## src/rtl/dmem_responder_if.sv

```systemverilog
// Request/response handshake bundle between the execute stage (master) and
// the data-memory responder (slave).
interface dmem_responder_if #(
  parameter int ADDR_W = 11,
  parameter int DATA_W = 32
);
  logic              req_valid;
  logic              req_ready;
  logic              req_we;
  logic [ADDR_W-1:0] req_addr;
  logic [DATA_W-1:0] req_wdata;
  logic              rsp_valid;
  logic              rsp_ready;
  logic [DATA_W-1:0] rsp_rdata;

  modport master (
    output req_valid, req_we, req_addr, req_wdata, rsp_ready,
    input  req_ready, rsp_valid, rsp_rdata
  );

  modport slave (
    input  req_valid, req_we, req_addr, req_wdata, rsp_ready,
    output req_ready, rsp_valid, rsp_rdata
  );
endinterface

```

## src/rtl/dmem_responder.sv

```systemverilog
// Data-memory responder: posts stores into a small FIFO store buffer drained to the
// RAM2Kx32 macro in idle port cycles, and serves loads from the buffer or the RAM.
module dmem_responder #(
  parameter int ADDR_W   = 11,
  parameter int DATA_W   = 32,
  parameter int SB_DEPTH = 2
) (
  input  logic              clk,
  input  logic              rst_n,
  dmem_responder_if.slave   bus,
  output logic              sb_empty,
  output logic              ram_cen,
  output logic              ram_wen,
  output logic [ADDR_W-1:0] ram_a,
  output logic [DATA_W-1:0] ram_d,
  input  logic [DATA_W-1:0] ram_q
);

  localparam int PTR_W = (SB_DEPTH > 1) ? $clog2(SB_DEPTH) : 1;
  localparam int CNT_W = $clog2(SB_DEPTH) + 1;

  // RSP_RAM: response data is live on ram_q; RSP_HELD: data sits in rsp_data_q
  typedef enum logic [1:0] {
    RSP_IDLE,
    RSP_RAM,
    RSP_HELD
  } rsp_state_t;

  rsp_state_t rsp_state_q, rsp_state_d;
  logic [DATA_W-1:0] rsp_data_q, rsp_data_d;

  logic [ADDR_W-1:0] sb_addr [SB_DEPTH];
  logic [DATA_W-1:0] sb_data [SB_DEPTH];
  logic [PTR_W-1:0]  head_q, tail_q, idx;
  logic [CNT_W-1:0]  count_q;

  logic              sb_full;
  logic              rsp_valid;
  logic              req_ready;
  logic              load_acc, store_acc;
  logic              sb_hit;
  logic [DATA_W-1:0] hit_data;
  logic              rd_issue, drain;

  assign sb_full   = (count_q == CNT_W'(SB_DEPTH));
  assign sb_empty  = (count_q == '0);
  assign rsp_valid = (rsp_state_q != RSP_IDLE);

  // Requests are held off during reset so the RAM port stays quiet
  assign req_ready = rst_n && !sb_full && !(rsp_valid && !bus.rsp_ready);
  assign load_acc  = bus.req_valid && req_ready && !bus.req_we;
  assign store_acc = bus.req_valid && req_ready && bus.req_we;

  assign bus.req_ready = req_ready;
  assign bus.rsp_valid = rsp_valid;
  assign bus.rsp_rdata = (rsp_state_q == RSP_RAM) ? ram_q : rsp_data_q;

  // Walk oldest to youngest so the youngest matching store wins
  always_comb begin
    sb_hit   = 1'b0;
    hit_data = '0;
    idx      = '0;
    for (int i = 0; i < SB_DEPTH; i++) begin
      idx = head_q + PTR_W'(i);
      if ((CNT_W'(i) < count_q) && (sb_addr[idx] == bus.req_addr)) begin
        sb_hit   = 1'b1;
        hit_data = sb_data[idx];
      end
    end
  end

  assign rd_issue = load_acc && !sb_hit;
  assign drain    = rst_n && !rd_issue && !sb_empty;

  always_comb begin
    ram_cen = 1'b1;
    ram_wen = 1'b1;
    ram_a   = '0;
    ram_d   = '0;
    if (rd_issue) begin
      ram_cen = 1'b0;
      ram_a   = bus.req_addr;
    end else if (drain) begin
      ram_cen = 1'b0;
      ram_wen = 1'b0;
      ram_a   = sb_addr[head_q];
      ram_d   = sb_data[head_q];
    end
  end

  // A stalled RAM response is captured after its first cycle, since ram_q
  // is only guaranteed for the cycle following the read
  always_comb begin
    rsp_state_d = rsp_state_q;
    rsp_data_d  = rsp_data_q;
    if (load_acc) begin
      if (sb_hit) begin
        rsp_state_d = RSP_HELD;
        rsp_data_d  = hit_data;
      end else begin
        rsp_state_d = RSP_RAM;
      end
    end else if (rsp_valid && bus.rsp_ready) begin
      rsp_state_d = RSP_IDLE;
    end else if (rsp_state_q == RSP_RAM) begin
      rsp_state_d = RSP_HELD;
      rsp_data_d  = ram_q;
    end
  end

  always_ff @(posedge clk) begin
    if (!rst_n) begin
      rsp_state_q <= RSP_IDLE;
      rsp_data_q  <= '0;
      head_q      <= '0;
      tail_q      <= '0;
      count_q     <= '0;
    end else begin
      rsp_state_q <= rsp_state_d;
      rsp_data_q  <= rsp_data_d;
      if (store_acc) tail_q <= tail_q + PTR_W'(1);
      if (drain)     head_q <= head_q + PTR_W'(1);
      if (store_acc && !drain)      count_q <= count_q + CNT_W'(1);
      else if (!store_acc && drain) count_q <= count_q - CNT_W'(1);
    end
  end

  always_ff @(posedge clk) begin
    if (store_acc) begin
      sb_addr[tail_q] <= bus.req_addr;
      sb_data[tail_q] <= bus.req_wdata;
    end
  end

endmodule

```

## src/flat_wrapper.sv

```systemverilog
// flat-port wrapper written by rule: the top's interface ports become plain ports
module dmem_responder_flat 
#(
  parameter int ADDR_W   = 11,
  parameter int DATA_W   = 32,
  parameter int SB_DEPTH = 2
)
  (clk, rst_n, sb_empty, ram_cen, ram_wen, ram_a, ram_d, ram_q, bus_req_valid, bus_req_we, bus_req_addr, bus_req_wdata, bus_rsp_ready, bus_req_ready, bus_rsp_valid, bus_rsp_rdata);
  dmem_responder_if #(.ADDR_W(ADDR_W), .DATA_W(DATA_W)) bus_i ();
  input  logic clk;
  input  logic rst_n;
  output logic sb_empty;
  output logic ram_cen;
  output logic ram_wen;
  output logic [ADDR_W-1:0] ram_a;
  output logic [DATA_W-1:0] ram_d;
  input  logic [DATA_W-1:0] ram_q;
  input wire logic [$bits(bus_i.req_valid)-1:0] bus_req_valid;
  input wire logic [$bits(bus_i.req_we)-1:0] bus_req_we;
  input wire logic [$bits(bus_i.req_addr)-1:0] bus_req_addr;
  input wire logic [$bits(bus_i.req_wdata)-1:0] bus_req_wdata;
  input wire logic [$bits(bus_i.rsp_ready)-1:0] bus_rsp_ready;
  output wire logic [$bits(bus_i.req_ready)-1:0] bus_req_ready;
  output wire logic [$bits(bus_i.rsp_valid)-1:0] bus_rsp_valid;
  output wire logic [$bits(bus_i.rsp_rdata)-1:0] bus_rsp_rdata;
  assign bus_i.req_valid = bus_req_valid;
  assign bus_i.req_we = bus_req_we;
  assign bus_i.req_addr = bus_req_addr;
  assign bus_i.req_wdata = bus_req_wdata;
  assign bus_i.rsp_ready = bus_rsp_ready;
  assign bus_req_ready = bus_i.req_ready;
  assign bus_rsp_valid = bus_i.rsp_valid;
  assign bus_rsp_rdata = bus_i.rsp_rdata;
  dmem_responder #(.ADDR_W(ADDR_W), .DATA_W(DATA_W), .SB_DEPTH(SB_DEPTH)) u_core (.clk(clk), .rst_n(rst_n), .bus(bus_i), .sb_empty(sb_empty), .ram_cen(ram_cen), .ram_wen(ram_wen), .ram_a(ram_a), .ram_d(ram_d), .ram_q(ram_q));
endmodule
```

## config.mk

```make
export PLATFORM = ihp-sg13g2
export DESIGN_NAME = dmem_responder_flat
export DESIGN_NICKNAME = d
export VERILOG_FILES = /design/src/rtl/dmem_responder_if.sv /design/src/rtl/dmem_responder.sv /design/src/flat_wrapper.sv
export SDC_FILE = /design/constraint.sdc
export NUM_CORES = 1
export LEC_CHECK = 0
export ABC_AREA = 0
export BUFFER_PORTS_ARGS = -buffer_cell sg13g2_buf_2
export CORE_AREA = 20 20 181 168
export DETAILED_ROUTE_END_ITERATION = 16
export DIE_AREA = 0 0 201 188
export GPL_TIMING_DRIVEN = 0
export PLACE_DENSITY = 0.86
export RECOVER_POWER = 25
export SLEW_MARGIN = 0
export SYNTH_ARGS = -nofsm -noshare
export SYNTH_HDL_FRONTEND = slang
export SYNTH_SLANG_ARGS = --single-unit
```

## constraint.sdc

```tcl
create_clock -name clk -period 2.3 [get_ports clk]
set_input_delay 0.46 -clock clk [delete_from_list [all_inputs] [get_ports clk]]
set_output_delay 0.46 -clock clk [all_outputs]
set_load 0.005 [all_outputs]
```

* Word level (Yosys, flattened, before mapping) *
Memories as Yosys holds them, arrays and structs flattened. A register that Yosys moved wholly into a read port is not among the register bits.
Cells that the tools add are included.
Widths: inputs -> output; s select.

word-level totals
  bits of input ports = 80
  bits in registers = 38
  output and inout bits = 80
  memories kept = 2
  RAM bits = 86
  logic and storage cells = 74

cells by class
  mux-type cells = 27
  equality and inequality tests = 6
  reduce and logical (&&, ||, !) cells = 28
  order comparisons = 2
  add/subtract/negate cells = 4

memory list
  memory          words  bits a word  rd ports  clocked after Yosys merged registers in  wr ports  RTL line              source
  u_core.sb_data  2      32           2         1                                        1         dmem_responder.sv:33  logic [DATA_W-1:0] sb_data [SB_DEPTH];
  u_core.sb_addr  2      11           2         1                                        1         dmem_responder.sv:32  logic [ADDR_W-1:0] sb_addr [SB_DEPTH];

operator list
  kind                 count
  $mux 32              8
  $eq 11x11->1         2
  $mux 11              2
  $logic_and 1x1->1    14
  $mux 2               6
  $mux 1               11
  $logic_not 1->1      9
  $lt 1x2->1 const A   2
  $reduce_bool 2->1    2
  $reduce_bool 3->1    1
  $add 1x1->1 const B  2
  $add 2x1->2 const B  1
  $eq 2x1->1 const B   1
  $eq 2x2->1 const B   1
  $logic_not 2->1      1
  $ne 2x1->1 const B   1
  $ne 2x2->1 const B   1
  $reduce_and 2->1     1
  $sub 2x1->2 const B  1

* Depth between registers and ports, before layout *
Gate-level depths: netlist of run 1.

  depth in word-level cells = 13
  mapped depth = 11
  gate-level depth less buffers = 8

* Worst setup path after synthesis of run 1 *
Ideal clock, no wire load.

  kind = input to output
  from = input bus_rsp_ready
  to = output ram_d[22]
  slack = 0.442 ns
  cell stages on the path = 9
  required time = 1.840 ns
  path buffers = 3
  arrival = 1.398 ns
  path through = inv_1 a221oi_1 buf_2 nand3b_1 nor3_2 nand2b_1 buf_4 buf_8 nor2_1

between the ends
  longest elaborated chain between the ends = 12

RTL lines
  what                                 RTL line              source
  start, declared                      flat_wrapper.sv:22    input wire logic [$bits(bus_i.rsp_ready)-1:0] bus_rsp_ready;
  $logic_not 1->1 (*)                  dmem_responder.sv:50  assign req_ready = rst_n && !sb_full && !(rsp_valid && !bus.rsp_ready);
  $logic_and 1x1->1 (*)                dmem_responder.sv:50
  $logic_not 1->1 (*)                  dmem_responder.sv:50
  $logic_and 1x1->1 (*)                dmem_responder.sv:50
  net bus_req_ready                    flat_wrapper.sv:23    output wire logic [$bits(bus_i.req_ready)-1:0] bus_req_ready;
  $logic_and 1x1->1 (*) (2 in series)  dmem_responder.sv:51  assign load_acc = bus.req_valid && req_ready && !bus.req_we;
  $logic_and 1x1->1 (*)                dmem_responder.sv:72  assign rd_issue = load_acc && !sb_hit;
  $logic_not 1->1                      dmem_responder.sv:73  assign drain = rst_n && !rd_issue && !sb_empty;
  $logic_and 1x1->1 (2 in series)      dmem_responder.sv:73
  $mux 32                              dmem_responder.sv:83  end else if (drain) begin
  $mux 32 (*)                          dmem_responder.sv:80  if (rd_issue) begin
  end, declared                        flat_wrapper.sv:16    output logic [DATA_W-1:0] ram_d;

The timed path passes the listed nets; every way through them passes the cells marked *.

==> results of run 1 <==
## critical path, stage by stage (launching register included)
cell and delay [ns]:
dfrbpq_2 0.20, buf_16 0.09, buf_2 0.09, mux2_1 0.18, xor2_1 0.11, or4_1 0.25
nor3_2 0.11, nor3_2 0.08, nand2b_1 0.12, buf_8 0.11, buf_16 0.08, buf_16 0.08
buf_16 0.08, nor2_2 0.06, buf_2 0.10
## cell families after synthesis
logic type	count (synthesis)	share of synthesized area
AOI/OAI and AO/OA	80	0.0575
buffers and inverters	63	0.0627
other	1	0.000566
muxes	145	0.206
DFF	125	0.478
xor gates and xnor gates	23	0.0261
and+or+nand+nor	247	0.170
## cells in the final DEF (no fill, tap or decap), types with 38 or more instances in the layout
| cell | count |
|---|---|
| buf_8 | 47 |
| nand3_1 | 65 |
| tiehi | 125 |
| mux2_1 | 143 |
| nand2_1 | 48 |
| buf_2 | 166 |
| nand4_1 | 38 |
| dfrbpq_1 | 123 |
| o21ai_1 | 44 |
| buf_1 | 100 |
## metal layers
metal   wire length (um)  GRT usage
Metal2             17900      0.296
Metal3             15400      0.193
Metal4              1990    0.00309
Metal5                12          0
## power breakdown
part	total [mW]	switching (mW)	internal, mW
sequential	3.59	0.184	3.41
clock	2.92	0.855	2.06
combinational	1.18	0.537	0.640
total	7.69	1.58	6.11
## worst min-delay path by stage
| stage | start | end | slack (ns) |
|---|---|---|---|
| after floorplan | u_core.count_q[1] | u_core.count_q[1] | 0.27 |
| after global placement | u_core.count_q[1] | u_core.count_q[1] | 0.30 |
| after detailed placement | u_core.count_q[1] | u_core.count_q[1] | 0.30 |
| after CTS | rst_n | u_core.rsp_state_q[1] | 0.26 |
| after global routing | bus_req_wdata[6] | u_core.sb_data[0][6] | 0.24 |
| final | bus_req_wdata[6] | u_core.sb_data[0][6] | 0.29 |
## synthesized netlist by cell type, types with 2 or more instances
| master | n |
|---|---|
| a21oi_1 | 34 |
| buf_8 | 14 |
| inv_1 | 6 |
| nand4_1 | 38 |
| dfrbpq_1 | 125 |
| nor3_2 | 4 |
| mux2_2 | 2 |
| buf_16 | 2 |
| nand3_1 | 65 |
| xnor2_1 | 20 |
| nor2_1 | 40 |
| buf_2 | 9 |
| mux2_1 | 143 |
| buf_1 | 26 |
| xor2_1 | 3 |
| buf_4 | 5 |
| and2_1 | 33 |
| o21ai_1 | 44 |
| nor4_1 | 2 |
| nand2_1 | 58 |
## flip-flops by register name (all words and copies together), names as in the netlist, named ones only
name                cells
u_core.rsp_state_q      2
u_core.head_q           1
u_core.sb_addr         22
u_core.count_q          2
u_core.tail_q           1
u_core.sb_data         64
u_core.rsp_data_q      32
## layout make-up
class	instances	area, sq um	share of cell area
flip-flops and latches	125	6130	0.343
multi-input cells	495	6030	0.337
repair buffers	242	2450	0.137
clock buffers	49	1500	0.0841
tie cells	125	907	0.0507
plain buffers	54	809	0.0453
inverters	7	38.1	0.00213
clock inverters	3	16.3	0.000913
## timing repair
item | CTS | global route
resized for setup | 92 | 12
setup buffers | 25 | 11
pin swaps | 32 | 14
setup endpoints to repair | 80 | 53
## stage by stage
step                total power [mW]  area (sq um)  setup WS, ns  std cells  hold WS, ns
CTS                             7.61         17900        -0.236       1093        0.257
detailed placement              4.59         15500        -0.860       1017        0.299
finish                          7.69         17900        -0.245       1100        0.286
global placement                4.51         15200       -0.0401        967        0.298
floorplan                       4.21         13700         0.442        808        0.274
global route                    7.90         17900        -0.313       1100        0.237
==> impl_metrics.csv, run 1 <==
group,metric,value,unit
critical_path,r2r_slack,0.12,ns
critical_path,worstPathRequired,1.84,ns
final_layout,final_util,0.774,
clocking,cts_root_buf,"buf_8",
place,globalplace.congestion,0.545,
clocking,cts_buffer_depth,3,
place,io_buffers,159,
clocking,clock_latency,0.37,ns
critical_path,start_kind,"flop",
global_route,antenna_found_initial,0,
routing,ant_nets,0,
die,num_io_pins,160,
pwr,p_leak,499,nW
synth,yosysUniqueCellTypes,31,
clocking,clock_sinks,125,
routing,vias,6560,
pwr,power_density,430,nW/um^2
synth,synthFlopType,"dfrbpq_1",
clocking,ctsHoldBuffers,0,
outcome,status,"finished, violations left",
global_route,globalRouteOverflowTotal,0,
critical_path,crit_type,"reg2out",
die,start_util,0.555,
critical_path,cp_max_fo,8,
synth,ys.warnings.count,1,
synth,synth_top_area_share,0.478,
die,rows,38,
sta,hold_viol,0,
clocking,cts_buffers,49,
synth,ys_ff_latch,125,
critical_path,rr_endpoint,"u_core.rsp_data_q[5]",
synth,syn_inst,684,
critical_path,worstPathArrival,2.08,ns
sta,fin_tns_setup,-8.28,ns
outcome,violations,"max-fanout violations, negative setup slack",
min_path,hold_class,"in2reg",
sta,fmax,393,MHz
clocking,cts_tree,"built",
critical_path,critPathCapture,"ram_d[6]",
routing,drc,0,
die,coreArea,23100,sq um
sta,finalClockSkew,0.0173,ns
global_route,track_usage,0.121,
final_layout,syn2layout_area_growth,39.5,%
die,n_tap_cell,0,
run,cap_violations,0,
synth,synth_largest_area_cell,"dfrbpq_1",
sta,relSlewSlack,0.865,
synth,postSynthAreaPerCell,18.7,sq um
critical_path,ff2ff_path_depth,15,
final_layout,antenna_cells,0,
sta,drv_slew,0,
sta,fin_ws,-0.245,ns
place,dp_hpwl,25900,um
final_layout,final_nets,1179,
pwr,ir_drop,9.00,mV
die,die_w,201,um
sta,post-route-period-util,1.11,
routing,drt_iter0_drc,536,
clocking,path_clk_slew,0.02,ns
sta,fanout_violations,1,
sta,rsz0062_at_grt,"yes",
synth,synthTopCellsByArea,"dfrbpq_1 48%, mux2_1 20%, nand3_1 4.6%",
final_layout,fill_cells,875,
die,dieArea,37800,sq um
critical_path,end_kind,"output port",
routing,vias_per_cell,5.96,
final_layout,layout-drive-gt1-share,0.270,
synth,ys_seq_area_frac,0.478,
sta,setup_viol,45,
routing,routed_wl,35300,um
synth,syn_area,12800,sq um
min_path,holdPathStages,2,
sta,tightest_slew,0.340,ns
global_route,grt_max_degree,17,
global_route,grt_pass1_vias,6606,
routing,avgRoutedWirePerCell,32.1,um
global_route,grt_pass1_wl,51000,um
routing,drt_first_pass_iters,5,
die,die_h,188,um
clocking,htree_levels,5,
sta,final.min_clock_period,2.54,ns
Note: power is estimated with default switching activity, not from simulation.
==> run 2: changes to the inputs <==
--- a/config.mk
+++ b/config.mk
@@ -7,9 +7,10 @@
 export LEC_CHECK = 0
 export ABC_AREA = 0
 export BUFFER_PORTS_ARGS = -buffer_cell sg13g2_buf_2
-export CORE_AREA = 20 20 181 168
+export CORE_AREA = 20 20 173 176
+export CTS_BUF_LIST = sg13g2_buf_16
 export DETAILED_ROUTE_END_ITERATION = 16
-export DIE_AREA = 0 0 201 188
+export DIE_AREA = 0 0 193 196
 export GPL_TIMING_DRIVEN = 0
 export PLACE_DENSITY = 0.86
 export RECOVER_POWER = 25
==> run 2 against run 1 <==
  * The run still ends with max-fanout violations, negative setup slack unresolved
  * Combinational power hardly changed
  * Global-route usage is 0.35 points higher
  * Final area is 4.0% higher
  * Power is 16% higher
  * Critical path depth is 1 higher
  * Critical path type unchanged
  * Critical endpoint is now ram_d[1]
  * Highest routed layer unchanged
==> impl_metrics.csv, run 2 (synthesis results as in run 1) <==
group,metric,value,unit
critical_path,rr_endpoint,"u_core.rsp_data_q[8]",
outcome,violations,"max-fanout violations, negative setup slack",
pwr,p_sw_frac,0.197,
global_route,grt_max_degree,17,
pwr,power,8.88,mW
critical_path,worstPathCellList,"buf_16 -> buf_16 -> buf_1 -> mux2_1 -> xnor2_1 -> nand4_1 -> buf_2 -> nor3_2 -> nor3_2 -> nand2b_2 -> buf_16 -> buf_1 -> buf_8 -> nor2_2 -> buf_2",
place,placed_area,15500,sq um
routing,routed_wl,35500,um
sta,finalClockSkew,0.00635,ns
pwr,p_seq_frac,0.406,
routing,avgRoutedWirePerCell,32.4,um
final_layout,syn2layout_area_growth,45.2,%
routing,drt_iter0_drc,469,
sta,fanout_violations,1,
die,dieArea,37800,sq um
place,post-place-ws,-0.942,ns
sta,post-route-period-util,1.08,
sta,setup_viol,45,
sta,tightest_slew,0.294,ns
critical_path,worstPathArrival,2.02,ns
place,dp_hpwl,25300,um
die,start_util,0.555,
critical_path,worstPathRequired,1.84,ns
clocking,cts_tree,"built",
final_layout,largest_register,"u_core.sb_data",
clocking,clock_latency,0.29,ns
global_route,globalRouteOverflowTotal,0,
global_route,antenna_found_initial,0,
critical_path,cp_max_fo,7,
final_layout,largestRegisters,"u_core.sb_data (64), u_core.rsp_data_q (32), u_core.sb_addr (22)",
final_layout,final_nets,1175,
die,die_h,196,um
critical_path,cp.depth,15,
routing,ant_nets,0,
pwr,p_clk_frac,0.462,
pwr,p_sw,1.75,mW
critical_path,slowest_stage,"dfrbpq_2",
min_path,holdPathEnd,"u_core.sb_data[0][24]",
pwr,p_int,7.13,mW
clocking,cts_buffer_depth,3,
clocking,clock_sinks,125,
critical_path,r2r_slack,0.14,ns
final_layout,fill_cells,821,
run,cap_violations,0,
pwr,power_density,477,nW/um^2
critical_path,ff2ff_path_depth,16,
die,coreArea,23100,sq um
final_layout,fin_area,18600,sq um
final_layout,final_cells,1096,
final_layout,mostFrequentLayoutCells,"166 x buf_2, 143 x mux2_1, 125 x tiehi, 123 x dfrbpq_1, 95 x buf_1",
critical_path,path_common_cell,"buf_16",
pwr,p_leak,477,nW
final_layout,largest_reg_flops,64,
routing,drt_first_pass_iters,4,
sta,relSlewSlack,0.883,
final_layout,layout-drive-gt1-share,0.267,
clocking,htree_levels,5,
min_path,hold_start,"u_core.sb_data[0][24]",
clocking,cts_root_buf,"buf_16",
critical_path,cpPeakStageDelay,0.20,ns
critical_path,crit_type,"reg2out",
die,n_tap_cell,0,
place,globalplace.congestion,0.536,
critical_path,start_kind,"flop",
sta,fin_ws,-0.183,ns
final_layout,final_common_cell,"buf_2",
clocking,cts_buffers,49,
die,num_io_pins,160,
sta,hold_viol,0,
critical_path,path_delay_family,"buffers and inverters",
routing,drc,0,
die,die_w,193,um
routing,vias,6618,
sta,drv_slew,0,
place,io_buffers,159,
final_layout,final_util,0.806,
die,rows,40,
global_route,grt_pass1_wl,52000,um
critical_path,end_kind,"output port",
final_layout,multi_input_area,6010,sq um
clocking,path_clk_slew,0.02,ns
pwr,pwr-share-comb,0.132,
final_layout,regArea,6130,sq um
final_layout,antenna_cells,0,
outcome,status,"finished, violations left",
global_route,track_usage,0.124,
pwr,ir_drop,11.0,mV
sta,fmax,403,MHz
global_route,grt_pass1_vias,6761,
sta,rsz0062_at_grt,"yes",
routing,vias_per_cell,6.04,
critical_path,crit_buf_inv,8,
min_path,holdPathStages,1,
min_path,hold_class,"reg2reg",
place,dp.cells,1017,
sta,final.min_clock_period,2.48,ns
-- run 2: cell count changes in the layout (fill, tap and decap cells not counted), sizes merged --
cell | before | now
buf | 345 | 341
-- run 2: worst max-delay path by stage --
stage | slack, ns | endpoint
floorplan | 0.44 | ram_d[22]
global placement | -0.02 | ram_d[4]
detailed placement | -0.94 | ram_d[7]
CTS | -0.18 | ram_d[29]
global route | -0.27 | ram_d[13]
finish | -0.18 | ram_d[1]
-- run 2: area by class of cell --
cell class              instances  area share
repair buffers                238       0.132
clock buffers                  49       0.119
inverters                       7     0.00215
flip-flops and latches        125       0.329
clock inverters                 3    0.000878
plain buffers                  54      0.0436
multi-input cells             495       0.323
tie cells                     125      0.0488
-- run 2: what timing repair did --
action / 4_1_cts / 5_1_grt
resized for setup: 86 / 17
endpoints found under the setup margin: 82 / 49
pin swaps: 30 / 17
hold buffers: 0 / 0
setup buffers: 14 / 19
-- run 2: worst register-to-register path: cells and delay by family (launching register included) --
kind	cells	stage delay, ns
buffers and inverters	9	0.89
and+or+nand+nor	4	0.54
xor gates and xnor gates	1	0.08
DFF	1	0.20
muxes	2	0.35
-- run 2: stage by stage --
step	hold WS [ns]	TNS (ns)
6_report	0.327	-6.15
5_1_grt	0.340	-10.14
4_1_cts	0.310	-6.53
3_5_place_dp	0.303	-48.83
3_3_place_gp	0.296	-0.493
2_1_floorplan	0.274	0
-- run 2: routing by layer --
metal   vias to the layer above  wire length [um]  track usage  share of wire
Metal4                        3              1880      0.00197          0.053
Metal3                      315             14700        0.184           0.42
Metal1                     3229                 -            -              -
Metal5                        -                15            0        0.00042
Metal2                     3071             18900        0.324           0.53
-- run 2: power by group through the flow --
stage               Clock (mW)  Combinational [mW]  Sequential [mW]
finish                    4.11                1.17             3.60
global route              4.21                1.26             3.63
CTS                       4.10                1.13             3.60
detailed placement           0               0.977             3.61
global placement             0               0.919             3.60
floorplan                    0               0.675             3.54
==> run 3: changes to the inputs <==
==> constraint.sdc (replaced) <==
create_clock -name clk -period 2.4 [get_ports clk]
set_input_delay 0.48 -clock clk [delete_from_list [all_inputs] [get_ports clk]]
set_output_delay 0.48 -clock clk [all_outputs]
set_load 0.005 [all_outputs]
==> run 3 against run 2 <==
  * Register-to-register slack got worse by 0.10 ns
  * Highest routed layer unchanged
  * Final area increased by 0.20%
  * Flip-flop and latch count unchanged
  * Critical path depth unchanged
  * Clock power decreased by 4%
  * Routed wire length increased by 2.2%
  * Power decreased by 3.7%
  * Clock skew decreased by 0.00051 ns
  * Combinational power about the same
  * Largest power group unchanged
  * Sequential power decreased by 4%
  * Setup slack improved by 0.033 ns
  * Cell count increased by 0.64%
  * The flow still finishes with violations (max-fanout violations, negative setup slack)
==> impl_metrics.csv, run 3 (synthesis results as in run 1) <==
group,metric,value,unit
clocking,ctsHoldBuffers,0,
place,placed_area,15500,sq um
die,num_io_pins,160,
global_route,use_metal2,0.329,
sta,setup_viol,44,
sta,tightest_slew,0.341,ns
critical_path,rr_endpoint,"u_core.rsp_data_q[21]",
min_path,hold_class,"reg2reg",
critical_path,path_delay_family,"buffers and inverters",
routing,vias_per_cell,6.03,
critical_path,crit_type,"reg2out",
critical_path,worstPathCellList,"buf_16 -> buf_16 -> mux2_1 -> xnor2_1 -> nand4_1 -> buf_2 -> nor3_2 -> nor3_2 -> nand2b_2 -> buf_8 -> buf_16 -> buf_1 -> buf_8 -> nor2_2 -> buf_2",
clocking,cts_root_buf,"buf_16",
die,coreArea,23100,sq um
sta,fmax,392,MHz
critical_path,slowest_stage,"dfrbpq_2",
critical_path,worstPathRequired,1.92,ns
die,rows,40,
critical_path,cpPeakStageDelay,0.21,ns
final_layout,final_common_cell,"buf_2",
routing,avgRoutedWirePerCell,32.9,um
clocking,cts_buffer_depth,3,
critical_path,critPathCapture,"ram_d[1]",
clocking,clock_sinks,125,
global_route,busiest_layer,"Metal2",
clocking,cts_buffers,49,
clocking,htree_levels,5,
routing,routed_wl,36300,um
sta,drv_slew,0,
run,cap_violations,0,
global_route,track_usage,0.126,
final_layout,final_cells,1103,
final_layout,antenna_cells,0,
final_layout,layout-drive-gt1-share,0.263,
final_layout,largestRegisters,"u_core.sb_data (64), u_core.rsp_data_q (32), u_core.sb_addr (22)",
critical_path,crit_buf_inv,8,
clocking,clock_latency,0.29,ns
die,dieArea,37800,sq um
final_layout,largest_reg_flops,64,
pwr,power,8.55,mW
sta,hold_ws,0.326,ns
critical_path,r2r_slack,0.04,ns
critical_path,path_common_cell,"buf_16",
die,die_h,196,um
pwr,power_density,459,nW/um^2
outcome,violations,"max-fanout violations, negative setup slack",
place,dp_hpwl,25300,um
place,globalplace.congestion,0.536,
critical_path,ff2ff_path_depth,15,
global_route,grt_max_degree,17,
die,die_w,193,um
pwr,ir_drop,10.8,mV
final_layout,syn2layout_area_growth,45.4,%
die,start_util,0.555,
sta,finalClockSkew,0.00585,ns
sta,hold_viol,0,
place,io_buffers,159,
global_route,grt_pass1_vias,6789,
outcome,status,"finished, violations left",
pwr,p_leak,476,nW
critical_path,start_kind,"flop",
global_route,metal4_usage,0.00267,
final_layout,largest_register,"u_core.sb_data",
place,dp.cells,1017,
die,n_tap_cell,0,
critical_path,worstPathArrival,2.07,ns
critical_path,end_kind,"output port",
sta,relSlewSlack,0.864,
final_layout,fill_cells,813,
global_route,use_metal3,0.185,
sta,rsz0062_at_grt,"yes",
final_layout,fin_area,18600,sq um
routing,drc,0,
clocking,cts_tree,"built",
final_layout,mostFrequentLayoutCells,"163 x buf_2, 143 x mux2_1, 125 x tiehi, 123 x dfrbpq_1, 105 x buf_1",
clocking,path_clk_slew,0.02,ns
sta,fanout_violations,1,
routing,ant_nets,0,
critical_path,cp_max_fo,7,
routing,drt_iter0_drc,508,
sta,final.min_clock_period,2.55,ns
final_layout,final_nets,1182,
global_route,grt_pass1_wl,52600,um
global_route,antenna_found_initial,0,
sta,fin_ws,-0.150,ns
final_layout,final_util,0.808,
routing,vias,6654,
sta,post-route-period-util,1.06,
routing,drt_first_pass_iters,5,
global_route,globalRouteOverflowTotal,0,
critical_path,cp.depth,15,
run 3: worst min path at each step:
stage	end	cells after the start	start
CTS	u_core.count_q[1]	2	u_core.count_q[1]
global route	u_core.count_q[1]	2	u_core.count_q[1]
global placement	u_core.count_q[1]	2	u_core.count_q[1]
floorplan	u_core.count_q[1]	2	u_core.count_q[1]
finish	u_core.tail_q	2	u_core.tail_q
detailed placement	u_core.count_q[1]	2	u_core.count_q[1]
run 3: layout make-up:
| class | instances | area (sq um) | share of cell area |
|---|---|---|---|
| flip-flops and latches | 125 | 6130 | 0.329 |
| clock inverters | 3 | 16.3 | 0.000876 |
| repair buffers | 245 | 2500 | 0.134 |
| clock buffers | 49 | 2220 | 0.119 |
| plain buffers | 54 | 811 | 0.0435 |
| multi-input cells | 495 | 6010 | 0.323 |
| inverters | 7 | 39.9 | 0.00214 |
| tie cells | 125 | 907 | 0.0487 |
run 3: tightest hold or removal path, cell delays in order, from the launching register on:
cell and delay, ns:
dfrbpq_1 0.19, nand2_1 0.04, a21oi_1 0.06
run 3: per-stage QoR:
stage                     TNS [ns]  setup WS (ns)
after detailed placement    -41.63         -0.862
final                        -4.23         -0.150
after CTS                    -3.00         -0.104
after global routing         -8.30         -0.229
after global placement           0         0.0402
after floorplan                  0          0.502
run 3: per-layer routing:
layer   wire length (um)  vias up
Metal1                 -     3246
Metal2             19300     3095
Metal3             14900      311
Metal4              2100        2
Metal5                10        -
run 3: report_power, final:
part / total [mW] / internal, mW / switching [mW]
sequential: 3.46 / 3.27 / 0.188
combinational: 1.16 / 0.630 / 0.530
clock: 3.93 / 2.95 / 0.980
run 3: repair_timing:
| action | CTS | global route |
|---|---|---|
| pin swaps | 31 | 12 |
| setup buffers | 14 | 24 |
| setup endpoints to repair | 82 | 45 |
| cloned | 0 | 0 |
| gates resized for setup | 89 | 8 |
| endpoints found under the hold margin | 0 | 0 |
